===== src/rtl/keypad_scanner.sv =====
// Row-scanned 4x3 keypad front end: drives one row at a time, samples the columns,
// debounces whole-scan results and emits a one-cycle key strobe with a 4-bit code.
module keypad_scanner #(
    parameter int SCAN_DIV       = 4,
    parameter int DEBOUNCE_SCANS = 2
) (
    input  logic       clk,
    input  logic       rst,
    input  logic [2:0] col_in,
    output logic [3:0] row_out,
    output logic       key_valid,
    output logic [3:0] key_code,
    output logic       key_held,
    output logic       multi_key
);

    localparam int              DW         = (SCAN_DIV > 2) ? $clog2(SCAN_DIV) : 1;
    localparam logic [DW-1:0]   DWELL_LAST = DW'(SCAN_DIV - 1);
    localparam logic [3:0]      DEB_N      = 4'(DEBOUNCE_SCANS);

    typedef enum logic [1:0] {
        IDLE,
        DEB_PRESS,
        PRESSED,
        DEB_RELEASE
    } state_t;

    logic [2:0]    col_p0;
    logic [2:0]    col_p1;
    logic [DW-1:0] dwell_cnt;
    logic [1:0]    row_idx;
    logic [8:0]    scan_acc;
    logic          sample;
    logic          scan_end;
    logic [11:0]   scan_bits;
    logic [3:0]    bit_cnt;
    logic [3:0]    hit_code;
    logic          is_none;
    logic          is_single;
    logic          is_multi;

    state_t        state;
    logic [3:0]    cand;
    logic [3:0]    deb_cnt;

    // Bit index is row*3 + col (both zero-based); row 4 carries star, 0, sharp.
    function automatic logic [3:0] key_map(input logic [3:0] idx);
        logic [3:0] code;
        case (idx)
            4'd0:    code = 4'd1;
            4'd1:    code = 4'd2;
            4'd2:    code = 4'd3;
            4'd3:    code = 4'd4;
            4'd4:    code = 4'd5;
            4'd5:    code = 4'd6;
            4'd6:    code = 4'd7;
            4'd7:    code = 4'd8;
            4'd8:    code = 4'd9;
            4'd9:    code = 4'd10;
            4'd10:   code = 4'd0;
            4'd11:   code = 4'd11;
            default: code = 4'd0;
        endcase
        return code;
    endfunction

    assign sample    = (dwell_cnt == DWELL_LAST);
    assign scan_end  = sample && (row_idx == 2'd3);
    // Row 4 is judged straight from the synchronizer on its own sample cycle.
    assign scan_bits = {col_p1, scan_acc};

    always_comb begin
        bit_cnt  = 4'd0;
        hit_code = 4'd0;
        for (int i = 0; i < 12; i++) begin
            if (scan_bits[i]) begin
                bit_cnt  = bit_cnt + 4'd1;
                hit_code = key_map(4'(i));
            end
        end
    end

    assign is_none   = (bit_cnt == 4'd0);
    assign is_single = (bit_cnt == 4'd1);
    assign is_multi  = (bit_cnt > 4'd1);

    always_ff @(posedge clk or posedge rst) begin
        if (rst) begin
            col_p0    <= '0;
            col_p1    <= '0;
            dwell_cnt <= '0;
            row_idx   <= 2'd0;
            row_out   <= 4'b0001;
            scan_acc  <= '0;
        end else begin
            col_p0 <= col_in;
            col_p1 <= col_p0;
            if (sample) begin
                dwell_cnt <= '0;
                row_idx   <= row_idx + 2'd1;
                row_out   <= {row_out[2:0], row_out[3]};
                case (row_idx)
                    2'd0:    scan_acc[2:0] <= col_p1;
                    2'd1:    scan_acc[5:3] <= col_p1;
                    2'd2:    scan_acc[8:6] <= col_p1;
                    default: scan_acc      <= '0;
                endcase
            end else begin
                dwell_cnt <= dwell_cnt + DW'(1);
            end
        end
    end

    always_ff @(posedge clk or posedge rst) begin
        if (rst) begin
            state     <= IDLE;
            cand      <= 4'd0;
            deb_cnt   <= 4'd0;
            key_valid <= 1'b0;
            key_code  <= 4'd0;
            key_held  <= 1'b0;
            multi_key <= 1'b0;
        end else begin
            key_valid <= 1'b0;
            multi_key <= 1'b0;
            if (scan_end) begin
                multi_key <= is_multi;
                case (state)
                    IDLE: begin
                        if (is_single) begin
                            cand    <= hit_code;
                            deb_cnt <= 4'd1;
                            if (DEB_N == 4'd1) begin
                                state     <= PRESSED;
                                key_code  <= hit_code;
                                key_valid <= 1'b1;
                                key_held  <= 1'b1;
                            end else begin
                                state <= DEB_PRESS;
                            end
                        end
                    end
                    DEB_PRESS: begin
                        if (is_single && (hit_code == cand)) begin
                            if (deb_cnt + 4'd1 == DEB_N) begin
                                state     <= PRESSED;
                                key_code  <= cand;
                                key_valid <= 1'b1;
                                key_held  <= 1'b1;
                            end else begin
                                deb_cnt <= deb_cnt + 4'd1;
                            end
                        end else if (is_single) begin
                            cand    <= hit_code;
                            deb_cnt <= 4'd1;
                        end else begin
                            state <= IDLE;
                        end
                    end
                    PRESSED: begin
                        // Extra keys while held are ignored; only a clean release re-arms.
                        if (is_none) begin
                            if (DEB_N == 4'd1) begin
                                state    <= IDLE;
                                key_held <= 1'b0;
                            end else begin
                                state   <= DEB_RELEASE;
                                deb_cnt <= 4'd1;
                            end
                        end
                    end
                    DEB_RELEASE: begin
                        if (is_none) begin
                            if (deb_cnt + 4'd1 == DEB_N) begin
                                state    <= IDLE;
                                key_held <= 1'b0;
                            end else begin
                                deb_cnt <= deb_cnt + 4'd1;
                            end
                        end else begin
                            state <= PRESSED;
                        end
                    end
                    default: state <= IDLE;
                endcase
            end
        end
    end

endmodule


===== config.mk =====
export PLATFORM = ihp-sg13g2
export DESIGN_NAME = keypad_scanner
export DESIGN_NICKNAME = d
export VERILOG_FILES = /design/src/rtl/keypad_scanner.sv
export SDC_FILE = /design/constraint.sdc
export NUM_CORES = 1
export LEC_CHECK = 0
export ABC_AREA = 1
export BUFFER_PORTS_ARGS = -buffer_cell sg13g2_buf_4
export CORE_MARGIN = 35
export CORE_UTILIZATION = 40
export CTS_BUF_LIST = sg13g2_buf_16
export DETAILED_ROUTE_END_ITERATION = 8
export PLACE_DENSITY = 0.66
export SYNTH_ARGS = -nofsm -noshare
export SYNTH_HDL_FRONTEND = slang
export SYNTH_SLANG_ARGS = --single-unit

===== constraint.sdc =====
create_clock -name clk -period 2.35 [get_ports clk]
set_clock_uncertainty 0.05 [all_clocks]
set_input_delay 0.47 -clock clk [delete_from_list [all_inputs] [get_ports clk]]
set_output_delay 0.47 -clock clk [all_outputs]
set_load 0.005 [all_outputs]

Word-level counts from Yosys, hierarchy flattened:

Index checks and enable logic that the tools add are counted.

* add/sub/neg operators: 14
* magnitude comparators: 1
* eq/ne operators: 20
* muxes and demuxes: 54
* bitwise operators: 3
* reductions and logical operators: 18

Operators with widths (number)
* 4-bit 2-to-1 mux: 29
* 4-bit by 1-bit adder with 4-bit output, second input constant: 12
* 3-bit one-hot mux with 2 select lines: 3
* 2-bit 2-to-1 mux: 8
* 4-bit one-hot mux with 4 select lines: 1
* 2-bit != test, second input constant: 7
* 6-bit AND reduction: 2
* 2-bit equality test, second input constant: 5
* 1-bit 2-to-1 mux: 10
* 3-bit != test, second input constant: 3
* 2-bit one-hot mux with 4 select lines: 1
* 4-bit one-hot mux with 2 select lines: 1
* 2-bit AND reduction: 3
* 3-bit AND reduction: 2
* 2-bit OR reduction: 3
* 2-bit by 1-bit adder with 2-bit output, second input constant: 2
* 2-bit by 1-bit equality test with 1-bit output, second input constant: 2
* 4-bit by 1-bit equality test with 1-bit output, second input constant: 1
* 4-bit by 2-bit equality test with 1-bit output, second input constant: 1
* 4-bit equality test: 1
* 4-bit by 1-bit > comparator with 1-bit output, second input constant: 1
* 2-bit zero test: 2
* 4-bit zero test: 1
* 4-bit AND reduction: 1
* other kinds (4): 8

* register bits after elaboration: 40
* bits of input ports: 5

Depth between registers and ports, before layout:

Gate-level depths: netlist (run 1).

* depth in word-level cells: 28
* mapped depth: 26
* depth with buffers taken out: 26

Worst setup path after synthesis (run 1):

OpenSTA, ideal clock, no wires.

* kind: reg-to-reg
* start: register scan_acc[1]
* end: register state[0]
* arrival time: 1852 ps
* data required time: 2182 ps
* slack: 329 ps
* stages on the path, launching flop included: 20
* buffers on the path: 0
* path through: dfrbpq_1 > xor2_1 > nand2_2 > nand2_2 > nand2_2 > nand3_1 > nand3_1 > nand3_1 > nand3_1 > nand3_1 > nand2_2 > a21oi_1 > nand2_2 > nor2_2 > nand4_1 > nand2_1 > nand2_2 > nand2_2 > nand2_1 > nand2_1

* longest elaborated chain between the ends: 25

RTL lines
* start: declaration: RTL line 32 `logic [8:0] scan_acc;`
* start signal: assignment: RTL line 103 `2'd0: scan_acc[2:0] <= col_p1;`
* 4-bit 2-to-1 mux: RTL line 76 `if (scan_bits[i]) begin`
* 4-bit by 1-bit adder with 4-bit output: RTL line 77 `bit_cnt = bit_cnt + 4'd1;`
* 4-bit 2-to-1 mux: RTL line 76
* 4-bit by 1-bit adder with 4-bit output: RTL line 77
* 4-bit 2-to-1 mux: RTL line 76
* 4-bit by 1-bit adder with 4-bit output: RTL line 77
* 4-bit 2-to-1 mux: RTL line 76
* 4-bit by 1-bit adder with 4-bit output: RTL line 77
* [... 9 more ...]
* 4-bit by 1-bit adder with 4-bit output: RTL line 77
* 4-bit 2-to-1 mux: RTL line 76
* 4-bit by 1-bit adder with 4-bit output: RTL line 77
* 4-bit 2-to-1 mux: RTL line 76
* 4-bit by 1-bit equality test with 1-bit output: RTL line 84 `assign is_single = (bit_cnt == 4'd1);`
* 1-bit logical AND: RTL line 144 `if (is_single && (hit_code == cand)) begin`
* 3-bit != test (no line) / 2-bit 2-to-1 mux (equally long branches)
* 6-bit AND reduction (no line) / 2-bit one-hot mux with 4 select lines (equally long branches)
* end signal: assignment: RTL line 139 `state <= DEB_PRESS;`
* end signal: assignment: RTL line 146 `state <= PRESSED;`
* end signal: assignment: RTL line 157 `state <= IDLE;`
* end: declaration: RTL line 42 `state_t state;`

Several ways; a longest one is shown, not always the timed one.
A chain may end at the register's enable or synchronous reset.

Final worst setup path (run 1):

* start: register scan_acc[1]
* end: register state[1]

The elaborated chain is that of the path after synthesis.

==> results of run 1 <==
==> repair_timing <==
action,4_1_cts,5_1_grt
setup buffers,0,11
gates resized for setup,0,25
setup endpoints to repair,0,16
==> power by group <==
| group | internal (W) | switching (W) |
|---|---|---|
| logic | 0.0000230 | 0.0000353 |
| clock network | 0.000555 | 0.000211 |
| registers | 0.000935 | 0.00000808 |
==> worst register-to-register path, stage delays in order (launching register included) <==
cell	delay, ns
dfrbpq_2	0.21
xor2_1	0.16
nand2_2	0.08
nand3_1	0.06
nand3_1	0.14
nand2_1	0.09
nand2_2	0.07
nand2_1	0.06
nand2_2	0.05
nand3_1	0.09
nand3_1	0.16
nand2_2	0.07
nand2_1	0.09
nand3_1	0.08
nand2_2	0.05
nor2_2	0.10
nand4_1	0.16
buf_2	0.15
nand2_2	0.04
nand2_2	0.07
nand2_2	0.05
nand2_1	0.05
nand2_1	0.03
==> routing by layer <==
layer / global-route usage (%) / vias up / share of wire (%)
Metal2: 6.96 / 748 / 54
Metal3: 4.79 / 42 / 43
Metal4: 0 / 0 / 2.8
Metal1: - / 949 / -
Metal5: 0 / - / 0
==> cell type report <==
cell class	count	area [sq um]
clock buffers	9	408
multi-input cells	175	1650
inverters	36	201
repair buffers	36	381
fillers	501	4150
flip-flops and latches	40	1960
==> cell usage after synthesis, drive strengths merged <==
master / instances / area [sq um]
a21o: 1 / 12.7
a21oi: 7 / 68.9
a22oi: 1 / 10.8
buf: 1 / 7.26
dfrbpq: 40 / 1960
inv: 36 / 201
nand2: 65 / 515
nand2b: 5 / 45.4
nand3: 29 / 263
nand4: 7 / 76.2
nor2: 13 / 98.0
nor2b: 4 / 36.3
nor3: 4 / 36.3
nor4: 2 / 21.8
o21ai: 28 / 254
xnor2: 7 / 102
xor2: 2 / 29.0
==> through the flow <==
stage          hold slack [ns]  cell area, sq um  cells  utilization [%]
6_report                 0.140              4600    296             52.6
5_1_grt                  0.145              4600    296             52.6
3_3_place_gp             0.134              4020    276             45.9
2_1_floorplan            0.134              3740    252                -
3_5_place_dp             0.135              4020    276             45.9
4_1_cts                  0.141              4430    285             50.6
==> state kept, by name (all words and copies together) (netlist names) <==
name,cells
cand,4
deb_cnt,4
key_held,1
key_valid,1
row_out,4
dwell_cnt,2
key_code,4
scan_acc,9
state,2
col_p1,3
col_p0,3
multi_key,1
row_idx,2
==> how the worst min path moves through the flow <==
stage           endpoint       from  cells after the start
6_report       col_p1[0]  col_p0[0]                      0
5_1_grt        col_p1[0]  col_p0[0]                      0
3_5_place_dp   col_p1[0]  col_p0[0]                      0
3_3_place_gp   col_p1[0]  col_p0[0]                      0
2_1_floorplan  col_p1[0]  col_p0[0]                      0
4_1_cts        col_p1[0]  col_p0[0]                      0
==> layout by cell type, fill, tap and decap left out <==
master	n
buf_4	16
buf_2	2
nor4_1	2
nor3_2	1
nand2_2	27
inv_2	3
a21o_1	1
a21oi_1	5
nand4_1	7
nor2b_1	2
dfrbpq_2	2
buf_16	9
dfrbpq_1	38
xnor2_1	7
nand3_1	29
nor2_1	11
xor2_1	2
buf_1	18
nand2b_1	5
o21ai_1	28
a21oi_2	2
nor2_2	2
inv_1	33
a22oi_1	1
nor2b_2	2
nor3_1	3
nand2_1	38
==> cells by family after synthesis <==
kind of cell / after synthesis / synth area share [%]
flip-flops: 40 / 52.4
buffers and inverters: 37 / 5.58
XOR/XNOR: 9 / 3.50
AO/OA/AOI/OAI: 37 / 9.27
AND/OR/NAND/NOR: 129 / 29.2
==> metrics.cfg, run 1 <==
[setup_path]
start_kind = register
critPathLaunch = scan_acc[1]
cpMostUsedCell = nand2_2
r2r_start = scan_acc[1]
regToRegSetupSlack_ns = 0.07
cp_max_fo = 5
worstSetupEndpoint = state[1]
cp_num_cells = 22
critical-path-top-delay-family = simple AND/OR/NAND/NOR gates
cp_num_buf_inv = 1
rr_endpoint = state[1]
crit_chain = xor2_1 > nand2_2 > nand3_1 > nand3_1 > nand2_1 > nand2_2 > nand2_1 > nand2_2 > nand3_1 > nand3_1 > nand2_2 > nand2_1 > nand3_1 > nand2_2 > nor2_2 > nand4_1 > buf_2 > nand2_2 > nand2_2 > nand2_2 > nand2_1 > nand2_1
slowest_delay_ns = 0.21
cp_data_arrival_time_ns = 2.27
cpMaxStageDelayCell = dfrbpq_2
worst_setup_path_end_kind = register
rr_worst_depth = 22
crit_type = reg2reg
crit_required_ns = 2.34

[global_route]
overflow = 0
grt_max_degree = 9
grt_pass1_vias = 1675
grt_pass1_wl_um = 9420
antenna_found_initial = 0
globalRouteTotalUtil_pct = 2.88

[floorplan]
row_count = 24
tap_cells = 0
fp.coreArea_sq_um = 8750
die_width_um = 167
die_y_um = 167
initial_utilization_pct = 42.7
ios = 16
dieArea_sq_um = 27800

[timing]
final_hold_viol_count = 0
setup_tns_ns = 0
setup_viol_count_final = 0
max_freq_mhz = 439
final_max_slew_viol_count = 0
rsz0062_at_grt = yes
finalWorstSetupSlack_ns = 0.0703
slew_headroom_pct = 91.3
post-route-min-period_ns = 2.28
fanout_violations = 0
tightest_slew_ns = 0.219
min_period_over_period_pct = 97.0

[final_layout]
drive_above_1_share_pct = 22.3
finalNetCount = 303
area_growth_pct = 23.1
n_antenna_cell = 0

[pwr]
p_leak_nw = 289
finalPower_w = 0.00177
ir_drop_uv = 3540
powerDensity_nw_per_um2 = 384

[synthesis]
synthCells = 252
yosys_warnings = 1
ys_seq_area_share_pct = 52.4
ys_seq_elements = 40
syn_area_sq_um = 3740
ys_types = 21
syn_nets = 257
postSynthAreaPerCell_sq_um = 14.8

[routing]
drt-initial-drc-count = 94
via_per_inst = 5.88
drc = 0
post_drt_wl_per_cell_um = 20.7
route.metal3.wl_um = 2640
wirelength_um = 6130
drt-pass1-iter-count = 4
num_vias = 1739
ant_nets = 0
wl_metal2_um = 3320
wl_metal4_um = 170

[clock_network]
clock-sinks = 40
clk_pin_slew_ns = 0.02
cts_root_buffer = buf_16
clock_path_buffers = 2
cts-buffers-inserted = 9
cts_tree = done
cts.hold.buffers_added = 0
clk_latency_ns = 0.16
htreeDepth = 3

[place]
hpwl_um = 4520
port_buffers = 15
place.gp.congestion = 0.478
dp_slack_ns = 0.0571

[hold_path]
min_path_type = reg2reg

[flow_run]
max_cap_violations = 0

[status]
status = complete, no violations

(Power assumes the default switching activity.)
==> run 2: changes to the inputs <==
--- a/config.mk
+++ b/config.mk
@@ -11,7 +11,7 @@
 export CORE_UTILIZATION = 40
 export CTS_BUF_LIST = sg13g2_buf_16
 export DETAILED_ROUTE_END_ITERATION = 8
-export PLACE_DENSITY = 0.66
+export PLACE_DENSITY = 0.64
 export SYNTH_ARGS = -nofsm -noshare
 export SYNTH_HDL_FRONTEND = slang
 export SYNTH_SLANG_ARGS = --single-unit
==> run 2 against run 1 <==
  * Combinational power is 7.9% lower
  * Routed wire length is 2.7% lower
  * Power is 0.22% lower
  * Die area stayed put
  * Largest power group unchanged
==> metrics.cfg, run 2 (synthesis gave the netlist of run 1 again) <==
[status]
status = complete, no violations  ; unchanged

[setup_path]
regToRegSetupSlack_ns = 0.10  ; was 0.07 ns
crit_chain = xor2_1 > nand2_2 > nand2_2 > nand2_2 > nand2_1 > nand2b_1 > nand3_1 > nand2_1 > nand2_2 > nand3_1 > nand3_1 > nand3_1 > nand3_1 > nand2_2 > nor2_2 > nand4_1 > buf_2 > buf_1 > nand3_1 > nand3_1 > nand2_1  ; was xor2_1 > nand2_2 > nand3_1 > nand3_1 > nand2_1 > nand2_2 > nand2_1 > nand2_2 > nand3_1 > nand3_1 > nand2_2 > nand2_1 > nand3_1 > nand2_2 > nor2_2 > nand4_1 > buf_2 > nand2_2 > nand2_2 > nand2_2 > nand2_1 > nand2_1
rr_worst_depth = 21  ; was 22
critical-path-top-delay-family = simple AND/OR/NAND/NOR gates  ; unchanged
cp_data_arrival_time_ns = 2.24  ; was 2.27 ns
cpMostUsedCell = nand3_1  ; was nand2_2
cpMaxStageDelayCell = dfrbpq_2  ; unchanged
rr_endpoint = state[1]  ; unchanged
cp_max_fo = 5  ; unchanged
slowest_delay_ns = 0.20  ; was 0.21 ns
worst_setup_path_end_kind = register  ; unchanged
cp_num_buf_inv = 2  ; was 1
crit_required_ns = 2.34  ; about the same
crit_type = reg2reg  ; unchanged
r2r_start = scan_acc[1]  ; unchanged
start_kind = register  ; unchanged

[timing]
tightest_slew_ns = 0.236  ; was 0.219 ns
final_hold_viol_count = 0  ; unchanged
fanout_violations = 0  ; unchanged
slew_headroom_pct = 90.6  ; was 91.3%
min_period_over_period_pct = 95.6  ; was 97.0%
setup_viol_count_final = 0  ; unchanged
final_max_slew_viol_count = 0  ; unchanged
max_freq_mhz = 445  ; was 439 MHz
holdWs_ns = 0.139  ; was 0.140 ns
setup_tns_ns = 0  ; unchanged
rsz0062_at_grt = yes  ; unchanged
post-route-min-period_ns = 2.25  ; was 2.28 ns

[floorplan]
dieArea_sq_um = 27800  ; unchanged
row_count = 24  ; unchanged
initial_utilization_pct = 42.7  ; unchanged
fp.coreArea_sq_um = 8750  ; unchanged
ios = 16  ; unchanged
die_y_um = 167  ; unchanged
die_width_um = 167  ; unchanged
tap_cells = 0  ; unchanged

[routing]
ant_nets = 0  ; unchanged
drt-initial-drc-count = 84  ; was 94
via_per_inst = 5.78  ; was 5.88
num_vias = 1716  ; was 1739
drc = 0  ; unchanged
wirelength_um = 5970  ; was 6130 um
drt-pass1-iter-count = 4  ; unchanged
post_drt_wl_per_cell_um = 20.1  ; was 20.7 um

[pwr]
ir_drop_uv = 2280  ; was 3540 uV
p_leak_nw = 292  ; was 289 nW
powerDensity_nw_per_um2 = 388  ; was 384 nW/um^2

[final_layout]
drive_above_1_share_pct = 17.2  ; was 22.3%
n_antenna_cell = 0  ; unchanged
largest_reg_flops = 9  ; unchanged
top_register = scan_acc  ; unchanged
final_common_cell = nand2_1
area_growth_pct = 21.7  ; was 23.1%
finalNetCount = 304  ; was 303
mostFrequentLayoutCells = 47 x nand2_1, 38 x dfrbpq_1, 33 x inv_1  ; was 38 x nand2_1, 38 x dfrbpq_1, 33 x inv_1

[clock_network]
clock-sinks = 40  ; unchanged
cts_tree = done  ; unchanged
clk_pin_slew_ns = 0.02  ; about the same
cts_root_buffer = buf_16  ; unchanged
cts.hold.buffers_added = 0  ; unchanged
clk_latency_ns = 0.16  ; about the same
htreeDepth = 3  ; unchanged
clock_path_buffers = 2  ; unchanged
cts-buffers-inserted = 9  ; unchanged

[global_route]
globalRouteTotalUtil_pct = 2.97  ; was 2.88%
grt_max_degree = 9  ; unchanged
overflow = 0  ; unchanged
antenna_found_initial = 0  ; unchanged
grt_pass1_vias = 1675  ; unchanged
grt_pass1_wl_um = 9500  ; was 9420 um

[hold_path]
min_path_cells = 0  ; unchanged
worstHoldEndpoint = col_p1[1]  ; was col_p1[0]
min_path_type = reg2reg  ; unchanged
worstHoldStart = col_p0[1]  ; was col_p0[0]

[place]
place.gp.congestion = 0.481  ; was 0.478
hpwl_um = 4480  ; was 4520 um
port_buffers = 15  ; unchanged

[flow_run]
max_cap_violations = 0  ; unchanged

==> run 2: cell count changes in the layout (fill, tap and decap cells not counted), sizes merged <==
cell	previous run	this run
buf	45	46
==> run 2: repair_timing <==
item	CTS	global route
setup buffers	0	12
endpoints found under the setup margin	0	16
resized for setup	0	11
==> run 2: how the worst max path moves through the flow <==
stage	slack, ns	to	cells after the start	from
global placement	0.15	deb_cnt[1]	20	scan_acc[1]
finish	0.10	state[1]	21	scan_acc[1]
global route	-0.11	state[0]	22	scan_acc[1]
CTS	0.07	key_code[1]	18	scan_acc[1]
floorplan	0.33	state[0]	19	scan_acc[1]
detailed placement	0.07	deb_cnt[2]	18	scan_acc[1]
==> run 2: where the power goes <==
part | switching, W | total [W] | internal [W]
clock network | 0.000213 | 0.000768 | 0.000555
logic | 0.0000337 | 0.0000538 | 0.0000200
registers | 0.00000714 | 0.000942 | 0.000935
==> run 2: worst reg2reg max path, delay by kind of cell, from the launching register on <==
family                 cells  stage delay [ns]
AND/OR/NAND/NOR           18             1.51
buffers and inverters      2             0.21
flip-flops                 1             0.20
XOR/XNOR                   1             0.15
==> run 2: area by class of cell <==
class	count	area, sq um
fillers	497	4200
flip-flops and latches	40	1960
inverters	36	201
repair buffers	37	386
clock buffers	9	408
multi-input cells	175	1590
==> run 2: through the flow <==
| step | worst slack (ns) | instances | area [sq um] | power (W) | utilization (%) |
|---|---|---|---|---|---|
| after floorplan | 0.329 | 252 | 3740 | 0.000983 | - |
| after global placement | 0.145 | 276 | 4020 | 0.00100 | 45.9 |
| after detailed placement | 0.0736 | 276 | 4020 | 0.00100 | 45.9 |
| after CTS | 0.0708 | 285 | 4430 | 0.00178 | 50.6 |
| after global routing | -0.107 | 297 | 4550 | 0.00181 | 52.0 |
| final | 0.103 | 297 | 4550 | 0.00176 | 52.0 |
==> run 2: layer usage <==
layer | routed length [um] | GRT usage (%) | vias up
Metal3 | 2520 | 4.77 | 14
Metal2 | 3390 | 7.39 | 753
Metal5 | 0 | 0 | -
Metal1 | - | - | 949
Metal4 | 51 | 0 | 0
